The PDK used here is IHP SG13G2 with a modified .lib file: the timing, capacitance and power values were changed, while the .lef, .gds and wire RC files are unchanged. All results below are for the modified .lib, and differ from what the original PDK gives.

[src/rtl/alu_acu.sv]
// Execute stage of the 8-bit processor: ALU, accumulator and registered
// Carry/Zero/Sign/Overflow/Parity flags. One-cycle latency and purely
// registered outputs. Reserved opcodes leave all state untouched.
module alu_acu #(
    parameter int data_width = 8
) (
    input  logic                  clk,
    input  logic                  rst_n,
    input  logic [3:0]            aluOper,
    input  logic                  ceAcu,
    input  logic [data_width-1:0] operandB,
    output logic [data_width-1:0] acu,
    output logic                  flag_c_out,
    output logic                  flag_z_out,
    output logic                  flag_s_out,
    output logic                  flag_v_out,
    output logic                  flag_p_out
);

    localparam int MSB = data_width - 1;

    localparam logic [3:0] OP_LOAD = 4'b0000;
    localparam logic [3:0] OP_INC  = 4'b0001;
    localparam logic [3:0] OP_ADD  = 4'b0010;
    localparam logic [3:0] OP_SUB  = 4'b0011;
    localparam logic [3:0] OP_AND  = 4'b0100;
    localparam logic [3:0] OP_OR   = 4'b0101;
    localparam logic [3:0] OP_XOR  = 4'b0110;
    localparam logic [3:0] OP_NOT  = 4'b0111;
    localparam logic [3:0] OP_ADDC = 4'b1000;
    localparam logic [3:0] OP_SUBC = 4'b1001;
    localparam logic [3:0] OP_DEC  = 4'b1010;

    logic [data_width:0]   sumExt;
    logic [MSB:0]          result;
    logic [MSB:0]          addend;
    logic [MSB:0]          one;
    logic [data_width:0]   carryInExt;
    logic                  carryNext;
    logic                  ovfNext;
    logic                  opValid;
    logic                  writeEn;

    assign one        = {{MSB{1'b0}}, 1'b1};
    assign carryInExt = {{data_width{1'b0}}, flag_c_out};

    // Result, carry/borrow and overflow for the selected operation.
    // For subtracts the (data_width+1)-bit difference wraps negative, so its
    // top bit is exactly the unsigned borrow.
    always_comb begin
        sumExt    = '0;
        result    = '0;
        addend    = '0;
        carryNext = flag_c_out;
        ovfNext   = flag_v_out;
        opValid   = 1'b1;
        case (aluOper)
            OP_LOAD: begin
                result = operandB;
            end
            OP_INC, OP_ADD, OP_ADDC: begin
                if (aluOper == OP_INC) begin
                    addend = one;
                    sumExt = {1'b0, acu} + {1'b0, one};
                end else if (aluOper == OP_ADD) begin
                    addend = operandB;
                    sumExt = {1'b0, acu} + {1'b0, operandB};
                end else begin
                    addend = operandB + {{MSB{1'b0}}, flag_c_out};
                    sumExt = {1'b0, acu} + {1'b0, operandB} + carryInExt;
                end
                result    = sumExt[MSB:0];
                carryNext = sumExt[data_width];
                ovfNext   = (acu[MSB] == addend[MSB]) && (result[MSB] != acu[MSB]);
            end
            OP_SUB, OP_SUBC, OP_DEC: begin
                if (aluOper == OP_DEC) begin
                    addend = one;
                    sumExt = {1'b0, acu} - {1'b0, one};
                end else if (aluOper == OP_SUB) begin
                    addend = operandB;
                    sumExt = {1'b0, acu} - {1'b0, operandB};
                end else begin
                    addend = operandB;
                    sumExt = {1'b0, acu} - {1'b0, operandB} - carryInExt;
                end
                result    = sumExt[MSB:0];
                carryNext = sumExt[data_width];
                ovfNext   = (acu[MSB] != addend[MSB]) && (result[MSB] != acu[MSB]);
            end
            OP_AND, OP_OR, OP_XOR, OP_NOT: begin
                if (aluOper == OP_AND) begin
                    result = acu & operandB;
                end else if (aluOper == OP_OR) begin
                    result = acu | operandB;
                end else if (aluOper == OP_XOR) begin
                    result = acu ^ operandB;
                end else begin
                    result = ~acu;
                end
                carryNext = 1'b0;
                ovfNext   = 1'b0;
            end
            default: begin
                opValid = 1'b0;
            end
        endcase
    end

    assign writeEn = ceAcu && opValid;

    // Accumulator and flag register; reset discards any pending write.
    always_ff @(posedge clk or negedge rst_n) begin
        if (!rst_n) begin
            acu        <= '0;
            flag_c_out <= 1'b0;
            flag_z_out <= 1'b0;
            flag_s_out <= 1'b0;
            flag_v_out <= 1'b0;
            flag_p_out <= 1'b0;
        end else if (writeEn) begin
            acu        <= result;
            flag_c_out <= carryNext;
            flag_z_out <= (result == '0);
            flag_s_out <= result[MSB];
            flag_v_out <= ovfNext;
            flag_p_out <= ~^result;
        end
    end

endmodule
[config.mk]
export PLATFORM = ihp-sg13g2
export DESIGN_NAME = alu_acu
export DESIGN_NICKNAME = d
export VERILOG_FILES = /design/src/rtl/alu_acu.sv
export SDC_FILE = /design/constraint.sdc
export NUM_CORES = 1
export LEC_CHECK = 0
export BUFFER_PORTS_ARGS = -buffer_cell sg13g2_buf_4
export CORE_ASPECT_RATIO = 2
export CORE_MARGIN = 20
export CORE_UTILIZATION = 64
export DETAILED_ROUTE_END_ITERATION = 6
export GPL_TIMING_DRIVEN = 0
export HOLD_SLACK_MARGIN = 0.15
export LIB_FILES = /design/modified/sg13g2_stdcell_typ_1p20V_25C.lib
export PLACE_DENSITY = 0.82
export SLEW_MARGIN = 20
export SYNTH_ARGS = -nofsm -noshare
export SYNTH_HDL_FRONTEND = slang
export SYNTH_SLANG_ARGS = --single-unit
[constraint.sdc]
create_clock -name clk -period 2.8 [get_ports clk]
set_input_delay 0.84 -clock clk [delete_from_list [all_inputs] [get_ports clk]]
set_output_delay 0.84 -clock clk [all_outputs]
set_load 0.01 [all_outputs]
[ihp-sg13g2_excerpts/config.mk]
# Some lines of ihp-sg13g2/config.mk
# A value set with ?= is a default, which the design's own settings replace.
export DONT_USE_CELLS += \
sg13g2_lgcp_1 \
sg13g2_sighold \
sg13g2_slgcp_1 \
sg13g2_dfrbp_2
export IO_PLACER_V ?= Metal2
export IO_PLACER_H ?= Metal3
export MIN_ROUTING_LAYER    ?= Metal2
export MAX_ROUTING_LAYER    ?= Metal5
[ihp-sg13g2_excerpts/tech.lef]
# Some lines of ihp-sg13g2/lef/sg13g2_tech.lef
LAYER Metal1
  TYPE ROUTING ;
  DIRECTION HORIZONTAL ;
  PITCH 0.42 ;
  WIDTH 0.16 ;
END Metal1
LAYER Metal2
  TYPE ROUTING ;
  DIRECTION VERTICAL ;
  PITCH 0.48 ;
  WIDTH 0.20 ;
END Metal2
LAYER Metal3
  TYPE ROUTING ;
  DIRECTION HORIZONTAL ;
  PITCH 0.42 ;
  WIDTH 0.20 ;
END Metal3
LAYER Metal4
  TYPE ROUTING ;
  DIRECTION VERTICAL ;
  PITCH 0.48 ;
  WIDTH 0.20 ;
END Metal4
LAYER Metal5
  TYPE ROUTING ;
  DIRECTION HORIZONTAL ;
  PITCH 0.42 ;
  WIDTH 0.20 ;
END Metal5
# Some lines of ihp-sg13g2/lef/sg13g2_stdcell.lef
SITE CoreSite
  CLASS CORE ;
  SIZE 0.48 BY 3.78 ;
END CoreSite
[ihp-sg13g2_excerpts/setRC.tcl]
# Some lines of ihp-sg13g2/setRC.tcl
# Resistance in kohm and capacitance in pF, per um of wire. Final timing uses extracted values instead.
set_layer_rc -layer Metal2 -resistance 2.53519E-03 -capacitance 1.69121E-04
set_layer_rc -layer Metal3 -resistance 1.54329E-03 -capacitance 1.82832E-04
set_layer_rc -layer Metal4 -resistance 6.31424E-04 -capacitance 1.66454E-04
set_layer_rc -layer Metal5 -resistance 6.84051E-04 -capacitance 8.57431E-05
set_wire_rc -signal -resistance 2.07259E-03 -capacitance 1.73072E-04
set_wire_rc -clock -resistance 2.48603E-03 -capacitance 1.44812E-04
[ihp-sg13g2_excerpts/modified/cells.lib]
/* modified .lib (not the original values) */
/* Excerpt of the modified library that the flow read. It holds, for a selection of cell families,
   the type with the most instances after synthesis of run 1. It also covers part of the worst setup
   path after synthesis of run 1. Delay tables are given for some arcs of that path, cut to the rows
   and columns near its slews and loads. Where several tables fit an arc's edges, the slowest sets
   its delay; tables that set no delay on this path are left out. The other tables are samples, cut
   to their first index points. Everything else is left out. */
/* /design/modified/sg13g2_stdcell_typ_1p20V_25C.lib (modified) */
library (sg13g2_stdcell_typ_1p20V_25C) {
  delay_model : table_lookup;
  capacitive_load_unit (1,pf);
  leakage_power_unit : "1pW";
  time_unit : "1ns";
  voltage_unit : "1V";
  input_threshold_pct_fall : 50;
  input_threshold_pct_rise : 50;
  nom_voltage : 1.2;
  output_threshold_pct_fall : 50;
  output_threshold_pct_rise : 50;
  slew_lower_threshold_pct_fall : 20;
  slew_lower_threshold_pct_rise : 20;
  slew_upper_threshold_pct_fall : 80;
  slew_upper_threshold_pct_rise : 80;
  power_lut_template (POWER_7x7ds1) {
    variable_1 : input_transition_time;
    variable_2 : total_output_net_capacitance;
  }
  lu_table_template (TIMING_DELAY_7x7ds1) {
    variable_1 : input_net_transition;
    variable_2 : total_output_net_capacitance;
  }
  power_lut_template (passive_POWER_7x1ds1) {
    variable_1 : input_transition_time;
  }
  cell (sg13g2_a221oi_1) {
    area : 14.5152;
    pin (Y) {
      direction : "output";
      function : "!((A1*A2)+(B1*B2)+C1)";
      max_capacitance : 0.3;
      timing () {
        related_pin : "B2";
        timing_sense : negative_unate;
        timing_type : combinational;
        when : "(A1 * !A2 * B1 * !C1)";
        cell_rise (TIMING_DELAY_7x7ds1) {
          index_1 ("0.0186, 0.0966");
          index_2 ("0.001, 0.0234");
          values ( \
            "0.105189, 0.300762", \
            "0.133542, 0.330838" \
          );
        }
      }
    }
    pin (A1) {
      direction : "input";
      capacitance : 0.00370819;
    }
    pin (A2) {
      direction : "input";
      capacitance : 0.00375309;
    }
    pin (B1) {
      direction : "input";
      capacitance : 0.00365566;
    }
    pin (B2) {
      direction : "input";
      capacitance : 0.00377574;
    }
    pin (C1) {
      direction : "input";
      capacitance : 0.00356988;
    }
  }
  cell (sg13g2_a22oi_1) {
    area : 10.8486;
    cell_leakage_power : 66.6552;
    pin (Y) {
      direction : "output";
      function : "!((A1*A2)+(B1*B2))";
      max_capacitance : 0.3;
    }
    pin (A1) {
      direction : "input";
      capacitance : 0.00387951;
    }
    pin (A2) {
      direction : "input";
      capacitance : 0.00386961;
    }
    pin (B1) {
      direction : "input";
      capacitance : 0.00379734;
    }
    pin (B2) {
      direction : "input";
      capacitance : 0.00376924;
    }
  }
  cell (sg13g2_and2_1) {
    area : 9.072;
    cell_leakage_power : 93.5748;
    pin (X) {
      direction : "output";
      function : "(A*B)";
      max_capacitance : 0.3;
    }
    pin (A) {
      direction : "input";
      capacitance : 0.00269511;
    }
    pin (B) {
      direction : "input";
      capacitance : 0.00268829;
    }
  }
  cell (sg13g2_and4_1) {
    area : 14.5152;
    pin (X) {
      direction : "output";
      function : "(A*B*C*D)";
      max_capacitance : 0.3;
      timing () {
        related_pin : "B";
        timing_sense : positive_unate;
        timing_type : combinational;
        cell_fall (TIMING_DELAY_7x7ds1) {
          index_1 ("0.0186, 0.0966, 0.174");
          index_2 ("0.001, 0.0234");
          values ( \
            "0.043487, 0.0798235", \
            "0.0671145, 0.104094", \
            "0.0828148, 0.120868" \
          );
        }
      }
    }
    pin (A) {
      direction : "input";
      capacitance : 0.00251196;
    }
    pin (B) {
      direction : "input";
      capacitance : 0.00264554;
    }
    pin (C) {
      direction : "input";
      capacitance : 0.00264066;
    }
    pin (D) {
      direction : "input";
      capacitance : 0.0026491;
    }
  }
  cell (sg13g2_buf_1) {
    area : 7.2576;
    cell_leakage_power : 37.5078;
    pin (X) {
      direction : "output";
      function : "A";
      max_capacitance : 0.3;
    }
    pin (A) {
      direction : "input";
      capacitance : 0.00255763;
    }
  }
  cell (sg13g2_buf_8) {
    area : 23.5872;
    pin (X) {
      direction : "output";
      function : "A";
      max_capacitance : 2.4;
      timing () {
        related_pin : "A";
        timing_sense : positive_unate;
        timing_type : combinational;
        cell_fall (TIMING_DELAY_7x7ds1) {
          index_1 ("0.0186, 0.0966");
          index_2 ("0.001, 0.1872");
          values ( \
            "0.0561063, 0.11444", \
            "0.0891762, 0.148586" \
          );
        }
      }
    }
    pin (A) {
      direction : "input";
      capacitance : 0.00967933;
    }
  }
  cell (sg13g2_dfrbpq_1) {
    area : 48.9888;
    cell_leakage_power : 204.206;
    pin (Q) {
      direction : "output";
      function : "IQ";
      max_capacitance : 0.3;
      timing () {
        related_pin : "CLK";
        timing_sense : non_unate;
        timing_type : rising_edge;
        cell_rise (TIMING_DELAY_7x7ds1) {
          index_1 ("0.0186, 0.0966");
          index_2 ("0.001, 0.0234");
          values ( \
            "0.157875, 0.223772", \
            "0.195822, 0.262299" \
          );
        }
      }
    }
    pin (CLK) {
      direction : "input";
      capacitance : 0.00290816;
      internal_power () {
        rise_power (passive_POWER_7x1ds1) {
          index_1 ("0.0186, 0.0966");
          values ( \
            "0.0150236, 0.0144983" \
          );
        }
      }
    }
    pin (D) {
      direction : "input";
      capacitance : 0.0014906;
    }
    pin (RESET_B) {
      direction : "input";
      capacitance : 0.00534099;
    }
    ff (IQ,IQN) {
      clear : "RESET_B'";
      clocked_on : "CLK";
      next_state : "D";
    }
  }
  cell (sg13g2_inv_1) {
    area : 5.4432;
    cell_leakage_power : 23.3112;
    pin (Y) {
      direction : "output";
      function : "!(A)";
      max_capacitance : 0.3;
      timing () {
        related_pin : "A";
        timing_sense : negative_unate;
        timing_type : combinational;
        cell_rise (TIMING_DELAY_7x7ds1) {
          index_1 ("0.0186, 0.0966");
          index_2 ("0.001, 0.0234, 0.039");
          values ( \
            "0.0137783, 0.0568809, 0.0858518", \
            "0.0266884, 0.0853439, 0.115469" \
          );
        }
      }
    }
    pin (A) {
      direction : "input";
      capacitance : 0.0029248;
    }
  }
  cell (sg13g2_mux2_1) {
    area : 18.144;
    cell_leakage_power : 172.437;
    pin (X) {
      direction : "output";
      function : "(!S*A0)+(S*A1)";
      max_capacitance : 0.3;
      timing () {
        related_pin : "A0";
        timing_sense : positive_unate;
        timing_type : combinational;
        cell_rise (TIMING_DELAY_7x7ds1) {
          index_1 ("0.0186, 0.0966, 0.174");
          index_2 ("0.001, 0.0234, 0.039");
          values ( \
            "0.0637652, 0.120764, 0.156591", \
            "0.0924288, 0.149696, 0.185601", \
            "0.111934, 0.169922, 0.205943" \
          );
        }
      }
    }
    pin (A0) {
      direction : "input";
      capacitance : 0.00350349;
    }
    pin (A1) {
      direction : "input";
      capacitance : 0.00363461;
    }
    pin (S) {
      direction : "input";
      capacitance : 0.00636339;
    }
  }
  cell (sg13g2_nand2_1) {
    area : 7.2576;
    cell_leakage_power : 61.7467;
    pin (Y) {
      direction : "output";
      function : "!(A*B)";
      max_capacitance : 0.3;
    }
    pin (A) {
      direction : "input";
      capacitance : 0.00323224;
    }
    pin (B) {
      direction : "input";
      capacitance : 0.00333549;
    }
  }
  cell (sg13g2_nand3_1) {
    area : 9.072;
    pin (Y) {
      direction : "output";
      function : "!(A*B*C)";
      max_capacitance : 0.3;
      timing () {
        related_pin : "A";
        timing_sense : negative_unate;
        timing_type : combinational;
        cell_fall (TIMING_DELAY_7x7ds1) {
          index_1 ("0.0966, 0.174, 0.3294");
          index_2 ("0.001, 0.0234, 0.039");
          values ( \
            "0.0735858, 0.230106, 0.329314", \
            "0.0907712, 0.267469, 0.36864", \
            "0.114635, 0.329879, 0.441091" \
          );
        }
      }
    }
    pin (A) {
      direction : "input";
      capacitance : 0.00322534;
    }
    pin (B) {
      direction : "input";
      capacitance : 0.00337063;
    }
    pin (C) {
      direction : "input";
      capacitance : 0.00333667;
    }
  }
  cell (sg13g2_nor2_1) {
    area : 7.2576;
    cell_leakage_power : 49.7541;
    pin (Y) {
      direction : "output";
      function : "!(A+B)";
      max_capacitance : 0.3;
      timing () {
        related_pin : "A";
        timing_sense : negative_unate;
        timing_type : combinational;
        cell_rise (TIMING_DELAY_7x7ds1) {
          index_1 ("0.0186, 0.0966, 0.174");
          index_2 ("0.001, 0.0234, 0.039");
          values ( \
            "0.0360752, 0.148709, 0.225919", \
            "0.0564251, 0.175474, 0.252944", \
            "0.0674825, 0.198829, 0.277286" \
          );
        }
      }
      internal_power () {
        related_pin : "B";
        rise_power (POWER_7x7ds1) {
          index_1 ("0.0186, 0.0966, 0.174");
          index_2 ("0.001, 0.0234, 0.039");
          values ( \
            "0.00257644, 0.00305833, 0.00306122", \
            "0.00248022, 0.00276618, 0.00280715", \
            "0.00265795, 0.00274067, 0.00276263" \
          );
        }
      }
    }
    pin (A) {
      direction : "input";
      capacitance : 0.00325353;
    }
    pin (B) {
      direction : "input";
      capacitance : 0.00312339;
    }
  }
  cell (sg13g2_o21ai_1) {
    area : 9.072;
    cell_leakage_power : 59.5208;
    pin (Y) {
      direction : "output";
      function : "!((A1+A2)*B1)";
      max_capacitance : 0.3;
      timing () {
        related_pin : "A1";
        timing_sense : negative_unate;
        timing_type : combinational;
        cell_rise (TIMING_DELAY_7x7ds1) {
          index_1 ("0.0186, 0.0966");
          index_2 ("0.001, 0.0234, 0.039");
          values ( \
            "0.05481, 0.183374, 0.271407", \
            "0.0781856, 0.209946, 0.298211" \
          );
        }
      }
      internal_power () {
        related_pin : "B1";
        rise_power (POWER_7x7ds1) {
          index_1 ("0.0186, 0.0966, 0.174");
          index_2 ("0.001, 0.0234");
          values ( \
            "0.00134639, 0.00175468", \
            "0.00122446, 0.00156704", \
            "0.00134234, 0.00145203" \
          );
        }
      }
    }
    pin (A1) {
      direction : "input";
      capacitance : 0.00350641;
    }
    pin (A2) {
      direction : "input";
      capacitance : 0.00347422;
    }
    pin (B1) {
      direction : "input";
      capacitance : 0.00333802;
    }
  }
  cell (sg13g2_or2_1) {
    area : 9.072;
    cell_leakage_power : 57.4475;
    pin (X) {
      direction : "output";
      function : "(A+B)";
      max_capacitance : 0.3;
    }
    pin (A) {
      direction : "input";
      capacitance : 0.00266625;
    }
    pin (B) {
      direction : "input";
      capacitance : 0.00248089;
    }
  }
  cell (sg13g2_or4_1) {
    area : 14.5152;
    pin (X) {
      direction : "output";
      function : "(A+B+C+D)";
      max_capacitance : 0.3;
      timing () {
        related_pin : "B";
        timing_sense : positive_unate;
        timing_type : combinational;
        cell_fall (TIMING_DELAY_7x7ds1) {
          index_1 ("0.0186, 0.0966");
          index_2 ("0.001, 0.0234, 0.039");
          values ( \
            "0.117861, 0.174368, 0.201172", \
            "0.135103, 0.191712, 0.218633" \
          );
        }
      }
    }
    pin (A) {
      direction : "input";
      capacitance : 0.00279488;
    }
    pin (B) {
      direction : "input";
      capacitance : 0.00269692;
    }
    pin (C) {
      direction : "input";
      capacitance : 0.00266154;
    }
    pin (D) {
      direction : "input";
      capacitance : 0.00257287;
    }
  }
  cell (sg13g2_xnor2_1) {
    area : 14.5152;
    cell_leakage_power : 68.1684;
    pin (Y) {
      direction : "output";
      function : "!(A^B)";
      max_capacitance : 0.3;
      timing () {
        related_pin : "B";
        timing_sense : non_unate;
        timing_type : combinational;
        cell_fall (TIMING_DELAY_7x7ds1) {
          index_1 ("0.0966, 0.174");
          index_2 ("0.001, 0.0234");
          values ( \
            "0.0459208, 0.118026", \
            "0.0566596, 0.139184" \
          );
        }
      }
    }
    pin (A) {
      direction : "input";
      capacitance : 0.00567801;
    }
    pin (B) {
      direction : "input";
      capacitance : 0.00513919;
    }
  }
}
(results with the modified .lib)
# After elaboration in Yosys (flattened, before gate mapping)
# Index checks and enable logic that the tools add are counted.
# Widths: inputs -> output; s select.
[word_totals]
reg_bits = 13
input_bits = 15
output_inout_bits = 13
elab_cells = 61
[op_classes]
reduce_logical = 12
addsub = 7
mux = 18
n_eq_ne = 14
bitwise_logic = 4
[op_table]
columns = ["cell", "count"]
rows = [
  ["$mux 8", 8],
  ["$mux 9", 6],
  ["$pmux 8 s4", 1],
  ["$eq 4x3->1 const B", 4],
  ["$eq 4x4->1 const B", 3],
  ["$reduce_or 11->1", 1],
  ["$add 8x1->9 const B", 1],
  ["$add 8x8->9", 1],
  ["$add 9x1->9", 1],
  ["$sub 8x1->9 const B", 1],
  ["$sub 8x8->9", 1],
  ["$sub 9x1->9", 1],
  ["$add 8x1->8", 1],
  ["$and 8x8->8", 1],
  ["$eq 4x2->1 const B", 2],
  ["$logic_not 8->1", 1],
  ["$not 8->8", 1],
  ["$or 8x8->8", 1],
  ["$reduce_xnor 8->1", 1],
  ["$xor 8x8->8", 1],
  ["$pmux 1 s3", 2],
  ["$reduce_or 3->1", 2],
  ["$eq 4x1->1 const B", 1],
  ["$logic_not 4->1", 1],
  ["other kinds (7)", 11],
]

# Longest topological paths before layout
# Gate-level depths: netlist of run 1.
[depth]
word_depth = 8
ltp_mapped = 14

# Least setup slack after synthesis of run 1
# No wires, ideal clock.
[synth_path]
path_type = "in2reg"
startpoint = "in aluOper[3]"
endpoint = "reg flag_p_out"
arrival_time_ns = 2.273
required_time_ns = 2.680
cell_stages = 14
path_slack_ns = 0.407
setup_time_ns = 0.120
n_path_buf = 3
path_cell_list = "buf_8 -> or2_1 -> buf_1 -> o21ai_1 -> buf_4 -> a21oi_1 -> a221oi_1 -> xnor2_1 -> a221oi_1 -> nand3_1 -> and4_1 -> o21ai_1 -> a22oi_1 -> or4_1"
[synth_via]
elab_chain_len = 6
[synth_rtl]
columns = ["item", "line_no", "rtl"]
rows = [
  ["start, declared", "9", "input logic [3:0] aluOper,"],
  ["$eq 4x3->1 / $eq 4x2->1 (equally long branches)", "n/a", ""],
  ["$mux 8, or another cell as far along", "96", "end else if (aluOper == OP_XOR) begin"],
  ["$mux 8, or another cell as far along", "94", "end else if (aluOper == OP_OR) begin"],
  ["$mux 8 / $mux 9 (equally long branches)", "92, 57", ""],
  ["$pmux 8 s4", "57", "case (aluOper)"],
  ["$reduce_xnor 8->1", "127", "flag_p_out <= ~^result;"],
  ["end signal, assigned", "127", ""],
  ["end, declared", "17", "output logic flag_p_out"],
]
# Several ways; a longest one is shown, not always the timed one. The select of a mux whose other input is x is not followed.
# A chain may end at the register's enable or synchronous reset.

# Worst setup path after layout of run 1
[layout_path]
startpoint = "in operandB[4]"
endpoint = "reg flag_p_out"
[layout_via]
elab_chain_len = 7
[layout_rtl]
columns = ["item", "line_no", "rtl"]
rows = [
  ["start, declared", "11", "input logic [data_width-1:0] operandB,"],
  ["$sub 8x8->9 / $add 8x8->9 (equally long branches)", "n/a", ""],
  ["$sub 9x1->9 / $add 9x1->9 (equally long branches)", "85, 70", ""],
  ["$mux 9 (on tied branches)", "80, 65", ""],
  ["$mux 9 (on tied branches)", "77, 62", ""],
  ["$mux 9", "57", ""],
  ["$pmux 8 s4 *", "57", ""],
  ["$reduce_xnor 8->1 *", "127", ""],
]
# Every way passes the cells marked *; elsewhere a longest branch is shown, timed or not. The select of a mux whose other input is x is not followed.

# Cells and area after synthesis of run 1, for the excerpt's cell types
[synth_cell_usage]
columns = ["lib_cell", "count", "area_um2"]
rows = [
  ["o21ai_1", 64, 580.6],
  ["nor2_1", 50, 362.9],
  ["nand2_1", 38, 275.8],
  ["a22oi_1", 26, 282.1],
  ["buf_1", 23, 166.9],
  ["inv_1", 22, 119.8],
  ["a221oi_1", 19, 275.8],
  ["and2_1", 16, 145.2],
  ["nand3_1", 15, 136.1],
  ["or2_1", 13, 117.9],
  ["dfrbpq_1", 12, 587.9],
  ["and4_1", 10, 145.2],
  ["xnor2_1", 10, 145.2],
  ["or4_1", 6, 87.1],
  ["mux2_1", 4, 72.6],
  ["buf_8", 3, 70.8],
  ["types not in the excerpt (19)", 182, 1988.6],
  ["total", 513, 5560.2],
]

# Cell delays on the worst setup path before layout of run 1
# No wires, ideal clock.
[synth_launch]
path_type = "in2reg"
port_arrival_ns = 0.8400
[synth_path_arcs]
columns = ["lib_cell", "pins", "edge_in_out", "input_transition_ns", "output_load_pF", "arc_delay_ns", "out_arrival_ns"]
rows = [
  ["buf_8", "A->X", "fall->fall", 0.0000, 0.0370, 0.0594, 0.8994],
  ["or2_1", "B->X", "fall->fall", 0.0256, 0.0025, 0.0606, 0.9601],
  ["buf_1", "A->X", "fall->fall", 0.0174, 0.0156, 0.0785, 1.0386],
  ["o21ai_1", "A1->Y", "fall->rise", 0.0507, 0.0044, 0.0839, 1.1225],
  ["buf_4", "A->X", "rise->rise", 0.0710, 0.0259, 0.1063, 1.2288],
  ["a21oi_1", "A2->Y", "rise->fall", 0.0397, 0.0075, 0.0780, 1.3068],
  ["a221oi_1", "B2->Y", "fall->rise", 0.0710, 0.0052, 0.1608, 1.4675],
  ["xnor2_1", "B->Y", "rise->fall", 0.1328, 0.0037, 0.0601, 1.5276],
  ["a221oi_1", "B1->Y", "fall->rise", 0.0334, 0.0130, 0.2041, 1.7317],
  ["nand3_1", "A->Y", "rise->fall", 0.2251, 0.0064, 0.1444, 1.8761],
  ["and4_1", "B->X", "fall->fall", 0.1160, 0.0061, 0.0795, 1.9556],
  ["o21ai_1", "A1->Y", "fall->rise", 0.0213, 0.0093, 0.1035, 2.0591],
  ["a22oi_1", "A2->Y", "rise->fall", 0.1079, 0.0027, 0.0875, 2.1466],
  ["or4_1", "B->X", "fall->fall", 0.0508, 0.0015, 0.1262, 2.2728],
]
[synth_capture]
arrival_time_ns = 2.2728
required_time_ns = 2.6795
path_slack_ns = 0.4067

(results with the modified .lib)
==> results of run 1 <==
-- critical path, cell delays in order --
cell	delay, ns
buf_4	0.06
buf_4	0.06
buf_1	0.13
a22oi_1	0.14
nand2b_1	0.09
a221oi_1	0.18
buf_2	0.12
buf_1	0.13
nand3b_1	0.11
nand4_1	0.15
a22oi_1	0.20
o21ai_1	0.11
a21oi_1	0.16
or3_1	0.09
a22oi_1	0.05
or4_1	0.13
-- area by class of cell --
type,count,area (um2),area share
clock buffers,3,43.5,0.00698
repair buffers,65,630,0.101
flip-flops and latches,12,588,0.0943
multi-input cells,430,4360,0.699
inverters,22,120,0.0192
plain buffers,49,495,0.0795
-- per-layer routing --
layer   track usage  vias up  share of wire
Metal1            -     1981              -
Metal2        0.352     1942           0.47
Metal3        0.132      423           0.32
Metal4       0.0570        5           0.21
Metal5            0        -        0.00092
-- layout by cell type (no fill, tap or decap), drive strengths merged --
| master | synthesis | layout |
|---|---|---|
| buf | 49 | 117 |
| o21ai | 64 | 64 |
| nor2 | 54 | 54 |
| nand2 | 38 | 38 |
| nor3 | 32 | 32 |
| a21oi | 28 | 28 |
| a22oi | 26 | 26 |
| inv | 22 | 22 |
| nand2b | 20 | 20 |
| a221oi | 19 | 19 |
| and2 | 16 | 16 |
| nand3 | 15 | 15 |
| or2 | 13 | 13 |
| nor2b | 13 | 13 |
| or3 | 12 | 12 |
| dfrbpq | 12 | 12 |
| a21o | 11 | 11 |
| xor2 | 10 | 10 |
| nand3b | 10 | 10 |
| xnor2 | 10 | 10 |
| and4 | 10 | 10 |
| nand4 | 7 | 7 |
| or4 | 6 | 6 |
| nor4 | 6 | 6 |
| and3 | 5 | 5 |
| mux2 | 4 | 4 |
| mux4 | 1 | 1 |
-- stage by stage --
step	util	hold WS, ns
global placement	0.697	0.277
detailed placement	0.728	0.281
finish	0.743	0.294
CTS	0.735	0.292
floorplan	-	0.287
global route	0.743	0.322
-- registers in the layout, summed over array words and instances, names as in the netlist --
signal / flops
flag_c_out: 1
flag_z_out: 1
acu: 8
flag_v_out: 1
flag_p_out: 1
-- what timing repair did --
action	4_1_cts	5_1_grt
setup endpoints to repair	1	2
pin swaps	1	10
gates resized for setup	0	3
setup buffers	2	8
-- power groups by stage --
stage                     Combinational [uW]  Sequential [uW]  Clock (uW)
final                                   1460              466        68.1
after global routing                    1560              472        77.5
after global placement                  1320              469           0
after floorplan                         1000              470           0
after detailed placement                1390              471           0
after CTS                               1400              467        71.7
-- cells by family after synthesis --
kind of cell,Yosys count
compound gates,148
xor+xnor,20
buf+inv,71
flops,12
mux,5
simple gates,257
-- how the worst max path moves through the flow --
stage / cells after the start / end / start
2_1_floorplan: 14 / flag_p_out / aluOper[3]
3_3_place_gp: 13 / flag_p_out / aluOper[0]
3_5_place_dp: 14 / flag_p_out / aluOper[0]
4_1_cts: 16 / flag_p_out / operandB[4]
5_1_grt: 16 / flag_p_out / operandB[4]
6_report: 16 / flag_p_out / operandB[4]
==> impl_metrics.toml, run 1 <==
[synthesis]
synth_flop_cell = "dfrbpq_1"
ys_warn_count = 1
syn_nets = 528
synth.avg_cell_area_um2 = 10.8
synthCells = 513
synth_xor_area_frac = 0.0522
synth.largest_area_cell = "dfrbpq_1"
ys_ff_latch = 12
synth.most_common_cell = "o21ai_1"
synth_comb_area_leader = "simple AND/OR/NAND/NOR gates"
synthSimpleGateAreaFrac = 0.433
syn_area_um2 = 5560
synthTopCellsByCount = "o21ai_1, nor2_1, nand2_1"
synth_top_cell_area_share = 0.106
yosysUniqueCellTypes = 35
synthMuxAreaShare = 0.0199
yosys-top-cells-area = "dfrbpq_1, o21ai_1, nor2_1"
synth-seq-area-share = 0.106
synth_compound_area_frac = 0.279

[grt]
antenna_found_initial = 0
overflow = 0
grt_pass1_vias = 3808
grt_max_degree = 9
grt_pass1_wl_mm = 24.8
grt_usage = 0.126

[timing]
min_period_over_period = 0.969
slew_violations = 0
skew_ns = 0.00233
drv_fanout = 0
maxSlewHeadroom = 0.856
max_freq_mhz = 368
fin_setup_tns_ns = 0
hold_viol = 0
fin_crit_ns = 2.71
finalSetupViolCount = 0
worst_pin_slew_ns = 0.360
fin_ws_ns = 0.0857

[placement]
dp.cells = 568
gp_congestion = 0.548
io_buffer_count = 20
dp_hpwl_mm = 13.5
dp_slack_ns = -0.218
dpl-instance-area_um2 = 6110

[clocking]
cts_tree = "built"
htree_num_levels = 1
cts_buffers = 3
cts.path.max_buffers = 2
worst_setup_hold_path_clk_slew_ns = 0.04
cts-root-buf = "buf_4"
clk_latency_ns = 0.15
cts_hold_buf = 0
cts.sinks = 12

[min_path]
hp-class = "reg -> reg"
hold_end = "flag_z_out"
holdCritStartpoint = "flag_z_out"
min_path_cells = 2

[power]
seq_power_share = 0.234
clockPowerShare = 0.034
intPower_uw = 1050
power.switching_uw = 944
ir_worst_vdd_v = 0.00463
p_total_uw = 1990
swShare = 0.474
p_comb_frac = 0.732
p_per_area_nw_per_um2 = 320
p_leak_uw = 0.0976

[setup_path]
critPathRequiredTime_ns = 2.84
timing_worst_setup_path_type = "in -> reg"
reg2regPathDepth = 18
rr_endpoint = "flag_p_out"
timing.rr.start = "acu[2]"
path_max_fanout = 8
end_kind = "flip-flop"
ff2ff_setup_slack_ns = 0.51
cp-start-kind = "input pin"
crit_arrival_ns = 2.75

[route]
route.metal3.wl_mm = 5.21
wl_mm = 16.3
drtIter0Drc = 509
ant_nets = 0
wl_per_cell_um = 28.0
dr.pass1.iters = 5
dr_total_vias = 4351
metal2Wirelength_mm = 7.58
viasPerCell = 7.49
metal4_length_mm = 3.48
drc = 0

[floorplan]
die_h_um = 172
die_w_um = 106
core_um2 = 8390
tapCellCount = 0
top_level_ports = 28
num_rows = 34
initial_core_util = 0.663
die_area_um2 = 18200

[flow_run]
maxCapViolCount = 0

[cells_and_area]
drive_gt1_frac = 0.114
num_antenna_cells = 0
stdcell_area_um2 = 6230
fill_cells = 462
syn_to_final_growth_pct = 12.1
fin_nets = 598
fin_cells = 581

[run_status]
run_status = "completed"
Power figures use the tool's default switching activity.
==> run 2, diff against run 1 <==
==> constraint.sdc (replaced) <==
create_clock -name clk -period 2.8 [get_ports clk]
set_input_delay 0.14 -clock clk [delete_from_list [all_inputs] [get_ports clk]]
set_output_delay 0.14 -clock clk [all_outputs]
set_load 0.01 [all_outputs]
(results with the modified .lib)
==> run 2 against run 1 <==
First-iteration DRC count down 0.98%. Clock power about the same. Total power down 1.5%. Clock-buffer cell count unchanged. Utilization down 1.0 points. Final area down 1.4%. Sequential share of layout area up 0.13 points. Non-clock buffer count down 10. Critical path type is now reg -> reg. Critical endpoint unchanged. Largest cell class unchanged. Highest routed layer is now Metal4.
==> impl_metrics.toml, run 2 (synthesized netlist as in run 1, its figures left out) <==
[cells_and_area]
final_cell_mix = "o21ai_1, buf_1, nor2_1, nand2_1"
syn_to_final_growth_pct = 10.6
largest_reg_flops = 8
top_register = "acu"
fin_nets = 588
num_antenna_cells = 0
drive_gt1_frac = 0.103
layout_commonest_cell = "o21ai_1"
fin_cells = 571

[route]
dr_total_vias = 4350
wl_per_cell_um = 28.3
viasPerCell = 7.62
route.metal3.wl_mm = 5.16
metal4_length_mm = 3.39
wl_mm = 16.1
drtIter0Drc = 504
ant_nets = 0
metal2Wirelength_mm = 7.60
drc = 0
dr.pass1.iters = 5

[power]
p_total_uw = 1960
intPower_uw = 1030
p_leak_uw = 0.101
power.switching_uw = 932
clockPowerShare = 0.035
swShare = 0.475
p_comb_frac = 0.728
seq_power_share = 0.237
p_per_area_nw_per_um2 = 319
ir_worst_vdd_v = 0.00463

[clocking]
post_cts.repair.setup_buffers = 0
cts_tree = "built"
cts-root-buf = "buf_4"
cts.repair.resized = 0
clk_latency_ns = 0.15
cts.path.max_buffers = 2
htree_num_levels = 1
worst_setup_hold_path_clk_slew_ns = 0.04
cts_hold_buf = 0
cts.sinks = 12
cts_buffers = 3

[setup_path]
crit_arrival_ns = 2.44
timing.rr.start = "acu[2]"
cp-start-kind = "flip-flop"
critPathRequiredTime_ns = 2.84
slowest_stage = "a221oi_1"
end_kind = "flip-flop"
timing_worst_setup_path_type = "reg -> reg"
path_max_fanout = 8
cp_slowest_stage_delay_ns = 0.35
path_cells = "buf_4 > buf_1 > nor2b_2 > nor2b_1 > a221oi_1 > buf_4 > buf_1 > nor2_1 > nor2_1 > o21ai_1 > xor2_1 > a221oi_1 > or3_1 > a22oi_1 > or4_1"
cp-startpoint = "acu[2]"

[grt]
grt_max_degree = 9
overflow = 0
grt_usage = 0.125
grt_pass1_wl_mm = 24.7
grt_pass1_vias = 3780
antenna_found_initial = 0

[flow_run]
maxCapViolCount = 0

[placement]
gp_congestion = 0.548
dp.cells = 568
io_buffer_count = 20
dp_hpwl_mm = 13.5
dp_slack_ns = 0.467

[timing]
min_period_over_period = 0.856
max_freq_mhz = 417
maxSlewHeadroom = 0.837
fin_ws_ns = 0.402
rsz0062_at_grt = "false"
fin_setup_tns_ns = 0
drv_fanout = 0
hold_ws_ns = 0.278
fin_crit_ns = 2.40
worst_pin_slew_ns = 0.409
skew_ns = 0.00263
finalSetupViolCount = 0
hold_viol = 0
slew_violations = 0

[floorplan]
initial_core_util = 0.663
top_level_ports = 28
core_um2 = 8390
die_h_um = 172
tapCellCount = 0
die_area_um2 = 18200
die_w_um = 106
num_rows = 34

[min_path]
hp-class = "in -> async"

[run_status]
run_status = "completed"
## run 2: worst paths after layout
kind / endpoint / slack [ns] / cells past startpoint
worst max-delay path: flag_p_out / 0.40 / 15
worst min-delay path: flag_z_out / 0.28 / 2
worst max register to register: flag_p_out / 0.40 / 15
worst min register to register: flag_z_out / 0.29 / 2
max in group asynchronous: acu[6] / 2.40 / 2
min in group clk: flag_z_out / 0.29 / 2
## run 2: cell type report
type | instances | area (um2)
fill | 470 | 2240
multi-input combinational | 430 | 4360
sequential | 12 | 588
clock buffer | 3 | 43.5
inverter | 22 | 120
buffer | 49 | 495
timing repair buffer | 55 | 544
## run 2: per-layer routing
metal | vias to the layer above | GRT usage | share of wire
Metal2 | 1955 | 0.355 | 0.47
Metal5 | - | 0 | 0
Metal4 | 0 | 0.0515 | 0.21
Metal3 | 434 | 0.132 | 0.32
Metal1 | 1961 | - | -
## run 2: critical path: cells and delay by family (launching register included)
family,cells,cell delay (ns)
simple gates,6,0.72
buf+inv,4,0.55
flops,1,0.23
compound gates,4,0.71
xor+xnor,1,0.08
## run 2: through the flow
| step | instance area [um2] | util |
|---|---|---|
| 2_1_floorplan | 5560 | - |
| 3_3_place_gp | 5850 | 0.697 |
| 3_5_place_dp | 6110 | 0.728 |
| 4_1_cts | 6150 | 0.733 |
| 5_1_grt | 6150 | 0.733 |
| 6_report | 6150 | 0.733 |
## run 2: power groups by stage
stage | logic (uW) | registers [uW] | clock network [uW]
final | 1430 | 466 | 68.4
after global routing | 1530 | 472 | 77.5
after CTS | 1400 | 467 | 71.7
after detailed placement | 1390 | 471 | 0
after global placement | 1320 | 469 | 0
after floorplan | 1000 | 470 | 0
==> run 3, diff against run 2 <==
CELL_PAD_IN_SITES_DETAIL_PLACEMENT = 1   (was unset)
CELL_PAD_IN_SITES_GLOBAL_PLACEMENT = 1   (was unset)
CORE_UTILIZATION = 47   (was 64)
(results with the modified .lib)
==> run 3 against run 2 <==
Total power grew 3.5%. Largest cell class unchanged. Sequential share of layout area barely moved. Final cell count stayed put. Fmax decreased by 4.0%. Global-route usage down 1.4 points.
==> impl_metrics.toml, run 3 (synthesized netlist as in run 1, its figures left out) <==
[clocking]
cts.path.max_buffers = 2
htree_num_levels = 1
clk_latency_ns = 0.11
cts_tree = "built"
post_cts.repair.setup_buffers = 0
cts_hold_buf = 0
cts.sinks = 12
cts-root-buf = "buf_8"
cts_buffers = 3
worst_setup_hold_path_clk_slew_ns = 0.03
cts.repair.resized = 0

[power]
p_comb_frac = 0.713
ir_worst_vdd_v = 0.00427
p_leak_uw = 0.182
power.switching_uw = 967
seq_power_share = 0.232
clockPowerShare = 0.055
intPower_uw = 1060
p_per_area_nw_per_um2 = 329
swShare = 0.476
p_total_uw = 2030

[timing]
min_period_over_period = 0.892
maxSlewHeadroom = 0.823
skew_ns = 0.00292
rsz0062_at_grt = "false"
max_freq_mhz = 400
fin_setup_tns_ns = 0
fin_ws_ns = 0.301
hold_ws_ns = 0.290
drv_fanout = 0
worst_pin_slew_ns = 0.444
hold_viol = 0
slew_violations = 0
finalSetupViolCount = 0
fin_crit_ns = 2.50

[setup_path]
cp-startpoint = "acu[2]"
endpoint = "flag_p_out"
rr_endpoint = "flag_p_out"
end_kind = "flip-flop"
timing_worst_setup_path_type = "reg -> reg"
cp-start-kind = "flip-flop"
ff2ff_setup_slack_ns = 0.30
critPathRequiredTime_ns = 2.80
timing.rr.start = "acu[2]"
crit_arrival_ns = 2.49
path_max_fanout = 8
reg2regPathDepth = 15

[cells_and_area]
top_register = "acu"
layout_commonest_cell = "o21ai_1"
largest_reg_flops = 8
syn_to_final_growth_pct = 11.1
num_antenna_cells = 0
fin_nets = 588
fill_cells = 927
final_cell_mix = "o21ai_1, buf_1, nor2_1, nand2_1, nor3_1"
drive_gt1_frac = 0.103
finish.utilization = 0.549

[route]
ant_nets = 0
wl_per_cell_um = 32.2
viasPerCell = 7.60
drtIter0Drc = 423
wl_mm = 18.4
dr.pass1.iters = 5
drc = 0
dr_total_vias = 4338

[floorplan]
top_level_ports = 28
die_area_um2 = 22700
die_w_um = 117
initial_core_util = 0.494
num_rows = 39
core_um2 = 11300
tapCellCount = 0
die_h_um = 194

[grt]
grt_max_degree = 9
overflow = 0
grt_usage = 0.111
grt_pass1_wl_mm = 28.1
antenna_found_initial = 0
grt_pass1_vias = 3871

[min_path]
hp-class = "reg -> reg"

[run_status]
run_status = "completed"

[flow_run]
maxCapViolCount = 0

[placement]
dp_slack_ns = 0.335
gp_congestion = 0.523
dp_hpwl_mm = 15.6
io_buffer_count = 20
[run 3: critical path: stages, from the launching register on]
cell and delay, ns:
dfrbpq_1 0.24, buf_4 0.12, buf_1 0.16, nor2b_2 0.17, nor2b_1 0.06, a221oi_1 0.20
buf_4 0.14, buf_1 0.15, nor2_1 0.11, nor2_1 0.13, o21ai_1 0.08, xor2_1 0.08
a221oi_1 0.38, o21ai_1 0.17, and3_1 0.08, or4_1 0.11
[run 3: cell type report]
type	count	area (um2)	share of cell area
multi-input cells	430	4360	0.706
flip-flops and latches	12	588	0.0952
repair buffers	55	544	0.0881
plain buffers	49	495	0.0802
inverters	22	120	0.0194
clock buffers	3	70.8	0.0115
[run 3: layer usage]
metal	part of all wire	wire, um	GRT usage	vias up
Metal4	0.17	3150	0.0244	0
Metal2	0.50	9280	0.338	2030
Metal3	0.32	5970	0.119	351
Metal5	0	0	0	-
Metal1	-	-	-	1957
[run 3: stage by stage]
stage	instance area (um2)	std cells
global route	6180	571
global placement	5850	533
floorplan	5560	513
finish	6180	571
CTS	6180	571
detailed placement	6110	568
[run 3: power groups by stage]
stage / clock network, uW / logic (uW) / registers, uW
final: 111 / 1450 / 472
after global routing: 119 / 1580 / 478
after CTS: 112 / 1440 / 472
after detailed placement: 0 / 1430 / 473
after global placement: 0 / 1360 / 471
after floorplan: 0 / 1000 / 470
[run 3: worst min-delay path by stage]
stage            endpoint  depth (start not counted)  slack (ns)       start
6_report       flag_z_out                          2        0.29  flag_z_out
5_1_grt        flag_z_out                          2        0.30  flag_z_out
4_1_cts        flag_z_out                          2        0.29  flag_z_out
3_5_place_dp   flag_z_out                          2        0.28  flag_z_out
3_3_place_gp   flag_z_out                          2        0.28  flag_z_out
2_1_floorplan      acu[0]                          0        0.24       rst_n
